### src/rtl/bsg_credit_gated_sender.sv
// Credit-gated link sender: buffers producer flits and launches one per cycle
// while the upstream credit counter reports credit, pulsing a decrement per launch.
module bsg_credit_gated_sender #(
   parameter int unsigned width_p           = 32,
   parameter int unsigned els_p             = 4,
   parameter int unsigned stall_ctr_width_p = 16
) (
   input  logic                         clk_i,
   input  logic                         reset_i,
   input  logic [width_p-1:0]           data_i,
   input  logic                         v_i,
   output logic                         ready_o,
   input  logic                         credits_avail_i,
   output logic                         dec_credit_o,
   output logic                         v_o,
   output logic [width_p-1:0]           data_o,
   output logic                         empty_o,
   output logic [stall_ctr_width_p-1:0] stall_cnt_o
);

   localparam int unsigned ptr_width_lp = $clog2(els_p) + 1;

   logic [ptr_width_lp-1:0]      wptr_q, rptr_q;
   logic [width_p-1:0]           mem_q [els_p];
   logic [width_p-1:0]           data_q;
   logic                         v_q;
   logic [stall_ctr_width_p-1:0] stall_cnt_q;

   logic full, empty, enq, launch;

   // Extra MSB on the pointers separates full from empty when low bits match.
   assign empty  = (wptr_q == rptr_q);
   assign full   = (wptr_q[ptr_width_lp-2:0] == rptr_q[ptr_width_lp-2:0])
                 & (wptr_q[ptr_width_lp-1] != rptr_q[ptr_width_lp-1]);

   assign ready_o      = ~full & ~reset_i;
   assign enq          = v_i & ready_o;
   assign launch       = ~empty & credits_avail_i & ~reset_i;
   assign dec_credit_o = launch;
   assign empty_o      = empty;
   assign v_o          = v_q;
   assign data_o       = data_q;
   assign stall_cnt_o  = stall_cnt_q;

   // Storage is not reset; only the pointers define which entries are live.
   always_ff @(posedge clk_i) begin
      if (enq) begin
         mem_q[wptr_q[ptr_width_lp-2:0]] <= data_i;
      end
   end

   always_ff @(posedge clk_i or posedge reset_i) begin
      if (reset_i) begin
         wptr_q      <= '0;
         rptr_q      <= '0;
         v_q         <= 1'b0;
         data_q      <= '0;
         stall_cnt_q <= '0;
      end else begin
         if (enq) begin
            wptr_q <= wptr_q + ptr_width_lp'(1);
         end
         if (launch) begin
            rptr_q <= rptr_q + ptr_width_lp'(1);
            data_q <= mem_q[rptr_q[ptr_width_lp-2:0]];
         end
         v_q <= launch;
         if (~empty & ~credits_avail_i & ~(&stall_cnt_q)) begin
            stall_cnt_q <= stall_cnt_q + stall_ctr_width_p'(1);
         end
      end
   end

endmodule

### config.mk
export PLATFORM = ihp-sg13g2
export DESIGN_NAME = bsg_credit_gated_sender
export DESIGN_NICKNAME = d
export VERILOG_FILES = /design/src/rtl/bsg_credit_gated_sender.sv
export SDC_FILE = /design/constraint.sdc
export NUM_CORES = 1
export LEC_CHECK = 0
export BUFFER_PORTS_ARGS = -buffer_cell sg13g2_buf_1
export CORE_MARGIN = 17
export CORE_UTILIZATION = 50
export CTS_BUF_LIST = sg13g2_buf_16
export DETAILED_ROUTE_END_ITERATION = 12
export GPL_TIMING_DRIVEN = 0
export PLACE_DENSITY = 0.72
export SYNTH_ARGS = -nofsm -noshare
export SYNTH_HDL_FRONTEND = slang
export SYNTH_SLANG_ARGS = --single-unit
export TNS_END_PERCENT = 5
### constraint.sdc
create_clock -name clk_i -period 5.55 [get_ports clk_i]
set_input_delay 1.11 -clock clk_i [delete_from_list [all_inputs] [get_ports clk_i]]
set_output_delay 1.11 -clock clk_i [all_outputs]
set_load 0.05 [all_outputs]
Word-level counts from Yosys, hierarchy flattened --
Memory sizes are Yosys's and may differ from the RTL's. A register that Yosys moved wholly into a read port is not among the register bits. Cells that the tools add are included.
Operators by class: $add $sub $neg 3, mux-type cells 2, bitwise gates (word level) 12, equal/unequal tests 3, reductions and logical operators 1
Operators by type and width (count):
- adder 16 x 1 -> 16 bit, second input constant | 1
- AND reduction 16 bit | 1
- AND 1 bit | 7
- adder 3 x 1 -> 3 bit, second input constant | 2
- inverter 1 bit | 5
- equality test 3 bit | 1
- equality test 2 bit | 1
- 2-to-1 mux 1 bit | 2
- != test 1 bit | 1
Word-level totals: memories 1, output and inout port bits 52, logic and storage cells 26, register bits after elaboration 23, RAM bits 128
Memories:
- mem_q | depth 4, width 32, rd ports 1, clocked after Yosys merged registers in 1, wr ports 1, line 24 | logic [width_p-1:0] mem_q [els_p];

Longest topological paths before layout --
Gate-level depths: netlist (run 1).
word-level depth 7, mapped depth 9, mapped depth without buffers 5

Worst setup path before layout (run 1) --
No wires, ideal clock.
kind in2reg, from input reset_i, to memory mem_q[0][10], path slack 2.545 ns, stages 5, arrival 2.883 ns, library setup time 0.122 ns, required time 5.428 ns, cell sequence inv_1 nand2_2 nor4_2 buf_8 mux2_1
On the way: longest elaborated chain between the ends 5
RTL lines:
- from (decl) | line 9 | input logic reset_i,
- inverter 1 bit | line 36 | assign ready_o = ~full & ~reset_i;
- AND 1 bit | line 36
- AND 1 bit | line 37 | assign enq = v_i & ready_o;
- 2-to-1 mux 1 bit | line 47 | if (enq) begin
- 2-to-1 mux 1 bit (implied by the code) | line 48 | mem_q[wptr_q[ptr_width_lp-2:0]] <= data_i;
- to (decl) | line 24
Every way passes these cells.

Worst setup path in the final report (run 1) --
from input credits_avail_i, to output dec_credit_o
On the way: longest elaborated chain between the ends 2
RTL lines:
- from (decl) | line 13 | input logic credits_avail_i,
- AND 1 bit (2 in a row) | line 38 | assign launch = ~empty & credits_avail_i & ~reset_i;
- to (decl) | line 14 | output logic dec_credit_o,
Every way passes these cells.

==> metrics.txt, run 1 <==
post-synthesis compound-gate area fraction 0.005523; I/O Pins 88; status complete, but fails checks; cell total after placement approximately 750; total number of vias between 4000 and 5000; leak pwr 771.2 nW; DRT Pass-1 Iters 4; worst min-delay path class register to register; Post-CTS Setup Repair Bufs 0; power share of the combinational group 0.251; row cnt between 40 and 50; Synth top area share 0.6064; Mapped Area ~15000 um^2; CP max-delay cell buf_1; WL final ~25000 um; Non-Filler Instances 812; Reg2Reg Setup Slack around 3.4 ns; placed inst area between 15000 and 20000 um^2; Worst Setup Start Kind input port; final worst setup slack between 2 and 2.5 ns; Worst slew margin 0.8077; ys flop type dfrbpq_1; CP cell instances buf_1, inv_1, nor3_1, buf_2, buf_4, buf_1, buf_1; violation count after the first detailed-routing iteration 160; post-DP HPWL approximately 19000 um; CP endpoint kind primary output; Die Height a little over 200 um; Area contributors post-synth dfrbpq_1, mux2_1, mux4_1; worst vdd ir between 0.003 and 0.004 V; # DRC 0; largest net degree at the start of global routing 17; simple-gate share of the synthesized area 0.03989; unrepaired setup endpoints after global routing no; Max stage delay on crit path approximately 0.27 ns; proportion of power drawn by the clock network 0.284; fraction of power spent switching nets 0.2319; CTS H-tree depth 5; Slew Viols, Final 0; period utilization 0.6065; synthesized instance count 506; Max Root-Sink Buffers 3; # Taps 0; kind of critical path input port to primary output; GRT Overall Usage 0.08115; post-DR wirelength/cell 31.07 um; syn avg cell area 29.22 um^2; largest family of logic cells by synthesized area multiplexers; sw power approximately 0.0014 W; fin crit period 3.366 ns; post-synthesis xor/xnor area fraction 0.01767; die area roughly 42000 um^2; Initial Util 0.5187; CP arrival between 2 and 2.5 ns; vias per cell approximately 6.0; crit path buf inv count 6; max-fanout violation count 1; number of synthesized register bits ~180; Syn-to-layout area delta 27.54%; CTS Hold Buffers Added 0; CP required approximately 4.4 ns; number of max-cap violations 0; Slew @ Worst Pin between 0.4 and 0.5 ns; n_diodes 0; mux cell area share after synthesis 0.2850; PostCTS Resize Cnt 0; PD cells 330.3 nW/um^2; routability cong. 0.4883; dpl ws roughly 2.2 ns; setup TNS 0 ns; Ys Warns 1; Cell variety after synth 34; final setup fails 0; clk root buf buf_16; Largest delay share family, worst path buffers and inverters; FMAX between 200 and 300 MHz; share of layout cells above drive strength 1 0.09606; IO Port Bufs slightly below 90; Synth area leader dfrbpq_1; Core Region roughly 29000 um^2; Critical Path Fanout Max 8; post-route clock skew 0.006287 ns; number of global-route vias before repair about 5400; Reg power frac 0.464; CTS tree built; die width roughly 210 um; failing checks max-fanout violations; cts bufs inserted just under 50; global-route wire length before repair between 30000 and 40000 um; Int Pwr 0.004783 W; fin nets between 800 and 900; Final ANT Viol Nets 0; sequential element share of the synthesized area 0.6064; Final Instance Area 18860 um^2; CTS sink cnt between 150 and 200; Worst-Skew Late Latency between 0.2 and 0.3 ns; antenna violations before repair 0; most numerous cell on the critical path buf_1; grt ovf 0; fillers approximately 1200; final hold vios 0; top cells by count, synth dfrbpq_1, mux2_1, mux4_1, buf_8; clock-pin slew on the worst setup and hold paths about 0.020 ns; count leader, synth dfrbpq_1
==> power groups by stage <==
stage | registers (W) | logic [W] | clock network [W]
after floorplan | 0.00307 | 0.00103 | 0
after global placement | 0.00287 | 0.00152 | 0
after detailed placement | 0.00291 | 0.00157 | 0
after CTS | 0.00290 | 0.00158 | 0.00178
after global routing | 0.00294 | 0.00167 | 0.00184
final | 0.00289 | 0.00157 | 0.00177
==> cell families after synthesis <==
group | after synthesis
simple gates | 54
xor+xnor | 18
compound gates | 8
buf+inv | 45
mux | 197
flops | 183
other cells | 1
==> flip-flops by register name, indices dropped and copies added, names as in the netlist <==
name and flops:
v_o 1, data_o 32, stall_cnt_o 16, wptr_q 3, mem_q 128, rptr_q 3
==> layout make-up <==
type / count / area, um^2 / share of cell area
buffer: 36 / 615.1 / 0.03262
tie: 128 / 929.0 / 0.04927
sequential: 183 / 8965 / 0.4755
clock buffer: 49 / 2223 / 0.1179
timing repair buffer: 121 / 878.2 / 0.04657
clock inverter: 9 / 48.99 / 0.002598
multi-input combinational: 277 / 5146 / 0.2729
inverter: 9 / 50.80 / 0.002694
==> final timing paths <==
path                       cells past startpoint                        start                           to
hold / removal                                 1  stall_cnt_o[11]$_DFFE_PP0P_  stall_cnt_o[11]$_DFFE_PP0P_
max in group asynchronous                      5                      reset_i        data_o[2]$_DFFE_PP0P_
min in group asynchronous                      3                      reset_i       data_o[17]$_DFFE_PP0P_
setup / recovery                               7              credits_avail_i                 dec_credit_o
hold reg to reg                                1  stall_cnt_o[11]$_DFFE_PP0P_  stall_cnt_o[11]$_DFFE_PP0P_
setup reg to reg                               8        rptr_q[0]$_DFFE_PP0P_        mem_q[2][4]$_DFFE_PP_
==> layout by cell type (no fill, tap or decap), types with 5 or more instances in the layout <==
| cell | synthesis | final |
|---|---|---|
| nand2_1 | 8 | 8 |
| tiehi | 1 | 128 |
| nor4_1 | 10 | 10 |
| and4_1 | 5 | 5 |
| mux2_1 | 165 | 165 |
| buf_8 | 14 | 14 |
| buf_16 | 2 | 51 |
| nor2_1 | 5 | 5 |
| nand4_1 | 7 | 7 |
| inv_1 | 8 | 17 |
| dfrbpq_1 | 183 | 183 |
| xnor2_1 | 7 | 7 |
| buf_1 | 11 | 132 |
| mux4_1 | 32 | 32 |
| xor2_1 | 11 | 11 |
==> metal layers <==
layer / track usage / up-vias / wire, um
Metal5: 0 / - / 0
Metal3: 0.1277 / 36 / 10990
Metal1: - / 2534 / -
Metal2: 0.2051 / 2272 / 14120
Metal4: 0.0001047 / 0 / 126
==> metrics by stage <==
stage | hold slack (ns) | total power, W | utilization
4_1_cts | 0.2844 | 0.006265 | 0.6616
3_5_place_dp | 0.2784 | 0.004479 | 0.5819
2_1_floorplan | 0.2638 | 0.004097 | -
6_report | 0.2814 | 0.006228 | 0.6616
3_3_place_gp | 0.2763 | 0.004399 | 0.5732
5_1_grt | 0.3034 | 0.006448 | 0.6616
No activity file was read; power rests on OpenSTA's default activity.
==> run 2: changes to the inputs <==
- PLACE_DENSITY: 0.72 -> 0.75
- clock period: 5.55 -> 2.9 ns (I/O delays scaled with it)
==> metrics.txt, run 2 (synthesis gave the netlist of run 1 again) <==
Reg2Reg Depth 8 (unchanged); largest net degree at the start of global routing 17 (unchanged); Worst-Skew Late Latency 0.29 ns (about the same); IO Port Bufs 87 (unchanged); Final ANT Viol Nets 0 (unchanged); worst vdd ir 0.01293 V (+240%); proportion of power drawn by the clock network 0.283 (about the same); placed inst area 16580 um^2 (unchanged); period utilization 0.9282; unrepaired setup endpoints after global routing no; Final Instance Area 18860 um^2 (about the same); die width 206.0 um (unchanged); n_diodes 0 (unchanged); vias per cell 5.929 (-0.58%); final setup fails 0 (unchanged); I/O Pins 88 (unchanged); FF-to-FF Start rptr_q[0]$_DFFE_PP0P_; cts bufs inserted 49 (unchanged); row cnt 44 (unchanged); DRT Pass-1 Iters 4 (unchanged); max-fanout violation count 1 (unchanged); post-DP HPWL 19470 um (+3.6%); failing checks max-fanout violations; Worst slew margin 0.7956 (-0.01210); most common cell after layout, fill and taps aside dfrbpq_1; violation count after the first detailed-routing iteration 160 (unchanged); post-DR wirelength/cell 32.26 um (+3.8%); fin nets 841 (unchanged); Hold Path End rptr_q[2]$_DFFE_PP0P_; leak pwr 766.1 nW (-0.66%); power share of the combinational group 0.253 (+0.002); clk root buf buf_16; busiest grt layer Metal2; CP max-delay cell buf_1; Int Pwr 0.009154 W (+91%); max FFs per register 128 (unchanged); FMAX 371.5 MHz; Crit Reg-Reg Endpoint mem_q[0][20]$_DFFE_PP_; hold_sp rptr_q[2]$_DFFE_PP0P_; Reg2Reg Setup Slack 0.75 ns (-2.62 ns); Die Height 206.0 um (unchanged); fraction of power spent switching nets 0.2332 (+0.001240); fin crit period approximately 2.7 ns; CTS tree built; final hold vios 0 (unchanged); Initial Util 0.5187 (unchanged); die area 42420 um^2 (unchanged); sw power 0.002784 W (+93%); routability cong. 0.4937 (+1.1%); Slew @ Worst Pin 0.5125 ns (+0.03034 ns); GRT Metal2 Usage 0.2138 (+0.008688); PD cells 633.1 nW/um^2 (+92%); CTS sink cnt 183 (unchanged); worst min-delay path class register to register; Syn-to-layout area delta 27.55% (about the same); CTS H-tree depth 5 (unchanged); Reg power frac 0.464 (about the same); CTS Hold Buffers Added 0 (unchanged); CP arrival 2.11 ns (-0.15 ns); CP cell instances buf_16, buf_1, xnor2_1, nand3_1, buf_1, inv_2, nor3_1, buf_2, buf_4, buf_1, buf_2; status complete, but fails checks; fin util 0.6616 (about the same); # DRC 0 (unchanged); share of layout cells above drive strength 1 0.09729 (+0.001232); Tot Pwr 0.01194 W (+92%); global-route wire length before repair 40420 um (+3.5%); CP endpoint kind primary output; Max Root-Sink Buffers 3 (unchanged); Metal3 Use GR 0.1325 (+0.004811); CP required 2.32 ns (-2.12 ns); Hold Path Depth 1 (unchanged); grt ovf 0 (unchanged); WL final 26200 um (+3.8%); Core Region 28500 um^2 (unchanged); Worst Setup Start Kind register; Max stage delay on crit path 0.25 ns (-0.02 ns); Metal4 Use GR 0 (-0.0001047); antenna violations before repair 0 (unchanged); most numerous cell on the critical path buf_1; commonest non-fill, non-tap cells in the layout dfrbpq_1, mux2_1, buf_1; kind of critical path register to primary output; GRT Overall Usage 0.08440 (+0.003245); setup TNS 0 ns (unchanged); Slew Viols, Final 0 (unchanged); number of global-route vias before repair 5443 (+1.1%); total number of vias 4814 (-0.58%); Critical Path Fanout Max 8 (unchanged); post-route clock skew 0.006090 ns (-0.0001963 ns); clock-pin slew on the worst setup and hold paths 0.02 ns (about the same); # Taps 0 (unchanged); number of max-cap violations 0 (unchanged)
## run 2: changes by cell type in the layout (fill, tap and decap cells not counted)
| cell | change |
|---|---|
| buf_1 | -1 |
| buf_2 | +1 |
## run 2: stage by stage
step	hold slack, ns	worst slack (ns)	std cells
floorplan	0.2638	0.4249	633
global placement	0.2759	-0.3729	720
detailed placement	0.2789	-0.005415	754
CTS	0.2893	0.08828	812
global route	0.3064	0.007975	812
finish	0.2876	0.2083	812
## run 2: routing by layer
layer,up-vias,wire (um),part of all wire
Metal1,2524,-,-
Metal2,2235,14650,0.56
Metal3,55,11290,0.43
Metal4,0,247,0.0094
Metal5,-,0,0
## run 2: area by class of cell
cell class                 count  area [um^2]
buffer                        36        615.1
clock buffer                  49         2223
clock inverter                 9        48.99
fill                        1237         9644
inverter                       9        50.80
multi-input combinational    277         5146
sequential                   183         8965
tie                          128        929.0
timing repair buffer         121        880.0
## run 2: timing repair
item                                    CTS  global route
endpoints found under the setup margin    0             1
gates resized for setup                   0             1
setup buffers                             0             0
## run 2: how the worst max path moves through the flow
stage,from,to,slack [ns]
after global routing,rptr_q[0]$_DFFE_PP0P_,dec_credit_o,0.008
after CTS,rptr_q[0]$_DFFE_PP0P_,dec_credit_o,0.09
after floorplan,reset_i,mem_q[0][10]$_DFFE_PP_,0.42
final,rptr_q[0]$_DFFE_PP0P_,dec_credit_o,0.21
after detailed placement,reset_i,mem_q[0][3]$_DFFE_PP_,-0.005
after global placement,reset_i,mem_q[2][17]$_DFFE_PP_,-0.37
## run 2: critical path, delay by kind of cell (launching register included)
kind	cells	cell delay, ns
flops	1	0.21
buf+inv	8	1.32
simple gates	2	0.16
xor+xnor	1	0.15
## run 2: power by group through the flow
stage	clock network [W]	logic, W	registers (W)
2_1_floorplan	0	0.00197	0.00587
3_3_place_gp	0	0.00292	0.00550
3_5_place_dp	0	0.00303	0.00556
4_1_cts	0.00340	0.00305	0.00555
5_1_grt	0.00351	0.00324	0.00563
6_report	0.00338	0.00302	0.00554
==> run 3: changes to the inputs <==
- CORE_UTILIZATION: 50 -> 40
- PLACE_DENSITY: 0.75 -> default
==> metrics.txt, run 3 (synthesis gave the netlist of run 1 again) <==
status complete, but fails checks; failing checks max-fanout violations; I/O Pins 88 (unchanged); Worst Setup Start Kind input port; post-route clock skew 0.005512 ns (-0.0005786 ns); fin nets 841 (unchanged); DRT Pass-1 Iters 4 (unchanged); worst min-delay path class register to register; kind of critical path input port to register; CP required 3.07 ns (+0.75 ns); Final ANT Viol Nets 0 (unchanged); CTS tree built; max FFs per register 128 (unchanged); CTS sink cnt 183 (unchanged); final hold vios 0 (unchanged); n_diodes 0 (unchanged); clock-pin slew on the worst setup and hold paths 0.02 ns (about the same); clk root buf buf_16; most common cell after layout, fill and taps aside dfrbpq_1; worst vdd ir 0.005824 V (-55%); row cnt 50 (+14%); max-fanout violation count 1 (unchanged); Initial Util 0.4084 (-0.1103); PD cells 634.0 nW/um^2 (+0.13%); Worst slew margin 0.7822 (-0.01338); global-route wire length before repair 41820 um (+3.5%); fin util 0.5209 (-0.1407); final setup fails 0 (unchanged); Post-CTS Setup Repair Bufs 0 (unchanged); Worst-Skew Late Latency 0.29 ns (about the same); fin crit period 2.733 ns (+0.04096 ns); commonest non-fill, non-tap cells in the layout dfrbpq_1, mux2_1, buf_1; violation count after the first detailed-routing iteration 272 (+70%); unrepaired setup endpoints after global routing no; cell total after placement 754 (unchanged); post-DR wirelength/cell 33.63 um (+4.2%); largest net degree at the start of global routing 17 (unchanged); Die Height 226.3 um (+9.9%); IO Port Bufs 87 (unchanged); Fin Hold WS 0.2833 ns (-0.004239 ns); antenna violations before repair 0 (unchanged); die width 226.3 um (+9.9%); Core Region 36200 um^2 (+27%); Slew @ Worst Pin 0.5461 ns (+0.03355 ns); Max Root-Sink Buffers 3 (unchanged); FMAX 365.9 MHz (-1.5%); fillers 1868 (+51%); die area 51190 um^2 (+21%); total number of vias 4762 (-1.1%); CTS H-tree depth 5 (unchanged); Slew Viols, Final 0 (unchanged); post-DP HPWL 20560 um (+5.6%); routability cong. 0.4750 (-3.8%); Syn-to-layout area delta 27.54% (about the same); leak pwr 1243 nW (+62%); GRT Overall Usage 0.07283 (-0.01157); number of max-cap violations 0 (unchanged); CP endpoint kind register; PostCTS Resize Cnt 0 (unchanged); period utilization 0.9423 (+0.01412); grt ovf 0 (unchanged); Critical Path Fanout Max 8 (unchanged); number of global-route vias before repair 5489 (+0.85%); cts bufs inserted 49 (unchanged); share of layout cells above drive strength 1 0.09606 (-0.001232); WL final 27310 um (+4.2%); CTS Hold Buffers Added 0 (unchanged); Non-Filler Instances 812 (unchanged); vias per cell 5.865 (-1.1%); # DRC 0 (unchanged); # Taps 0 (unchanged); CP arrival 2.90 ns (+0.79 ns)
-- run 3: critical path, cell delays in order --
cell and delay [ns]:
buf_1 0.11, inv_1 0.17, buf_1 0.34, buf_1 0.33, nand2_2 0.19, nor4_2 0.47
buf_8 0.20, buf_1 0.27, mux2_1 0.23
-- run 3: final timing paths --
| check | startpoint | cells after the start | to | slack (ns) |
|---|---|---|---|---|
| worst max-delay path | reset_i | 9 | mem_q[2][11]$_DFFE_PP_ | 0.17 |
| min in group asynchronous | reset_i | 3 | data_o[26]$_DFFE_PP0P_ | 0.92 |
| max in group asynchronous | reset_i | 6 | stall_cnt_o[7]$_DFFE_PP0P_ | 1.15 |
| worst min register to register | rptr_q[2]$_DFFE_PP0P_ | 1 | rptr_q[2]$_DFFE_PP0P_ | 0.28 |
| worst min-delay path | rptr_q[2]$_DFFE_PP0P_ | 1 | rptr_q[2]$_DFFE_PP0P_ | 0.28 |
| worst max register to register | rptr_q[0]$_DFFE_PP0P_ | 8 | mem_q[2][11]$_DFFE_PP_ | 0.65 |
-- run 3: power by group --
part	internal, W	total [W]	switching [W]
registers	0.00510	0.00553	0.000438
clock network	0.00246	0.00339	0.000931
logic	0.00160	0.00303	0.00143
total	0.00915	0.0120	0.00280
-- run 3: routing by layer --
| layer | wire [um] | global-route usage | vias up | share of wire |
|---|---|---|---|---|
| Metal4 | 118 | 0.00008537 | 0 | 0.0043 |
| Metal1 | - | - | 2540 | - |
| Metal3 | 12110 | 0.1166 | 35 | 0.44 |
| Metal5 | 0 | 0 | - | 0 |
| Metal2 | 15070 | 0.1814 | 2187 | 0.55 |
-- run 3: through the flow --
| stage | area, um^2 | setup TNS (ns) | total power [W] | setup slack (ns) |
|---|---|---|---|---|
| 2_1_floorplan | 15710 | 0 | 0.007840 | 0.4249 |
| 3_5_place_dp | 16580 | -8.394 | 0.008617 | -0.1559 |
| 5_1_grt | 18860 | 0 | 0.01241 | 0.006077 |
| 6_report | 18860 | 0 | 0.01195 | 0.1673 |
| 4_1_cts | 18860 | 0 | 0.01203 | 0.1367 |
| 3_3_place_gp | 16340 | -53.07 | 0.008454 | -0.5052 |
-- run 3: layout make-up --
cell class	instances	area, um^2	area share
sequential	183	8965	0.4755
clock buffer	49	2223	0.1179
inverter	9	50.80	0.002694
timing repair buffer	121	878.2	0.04657
buffer	36	615.1	0.03262
tie	128	929.0	0.04927
multi-input combinational	277	5146	0.2729
clock inverter	9	48.99	0.002598
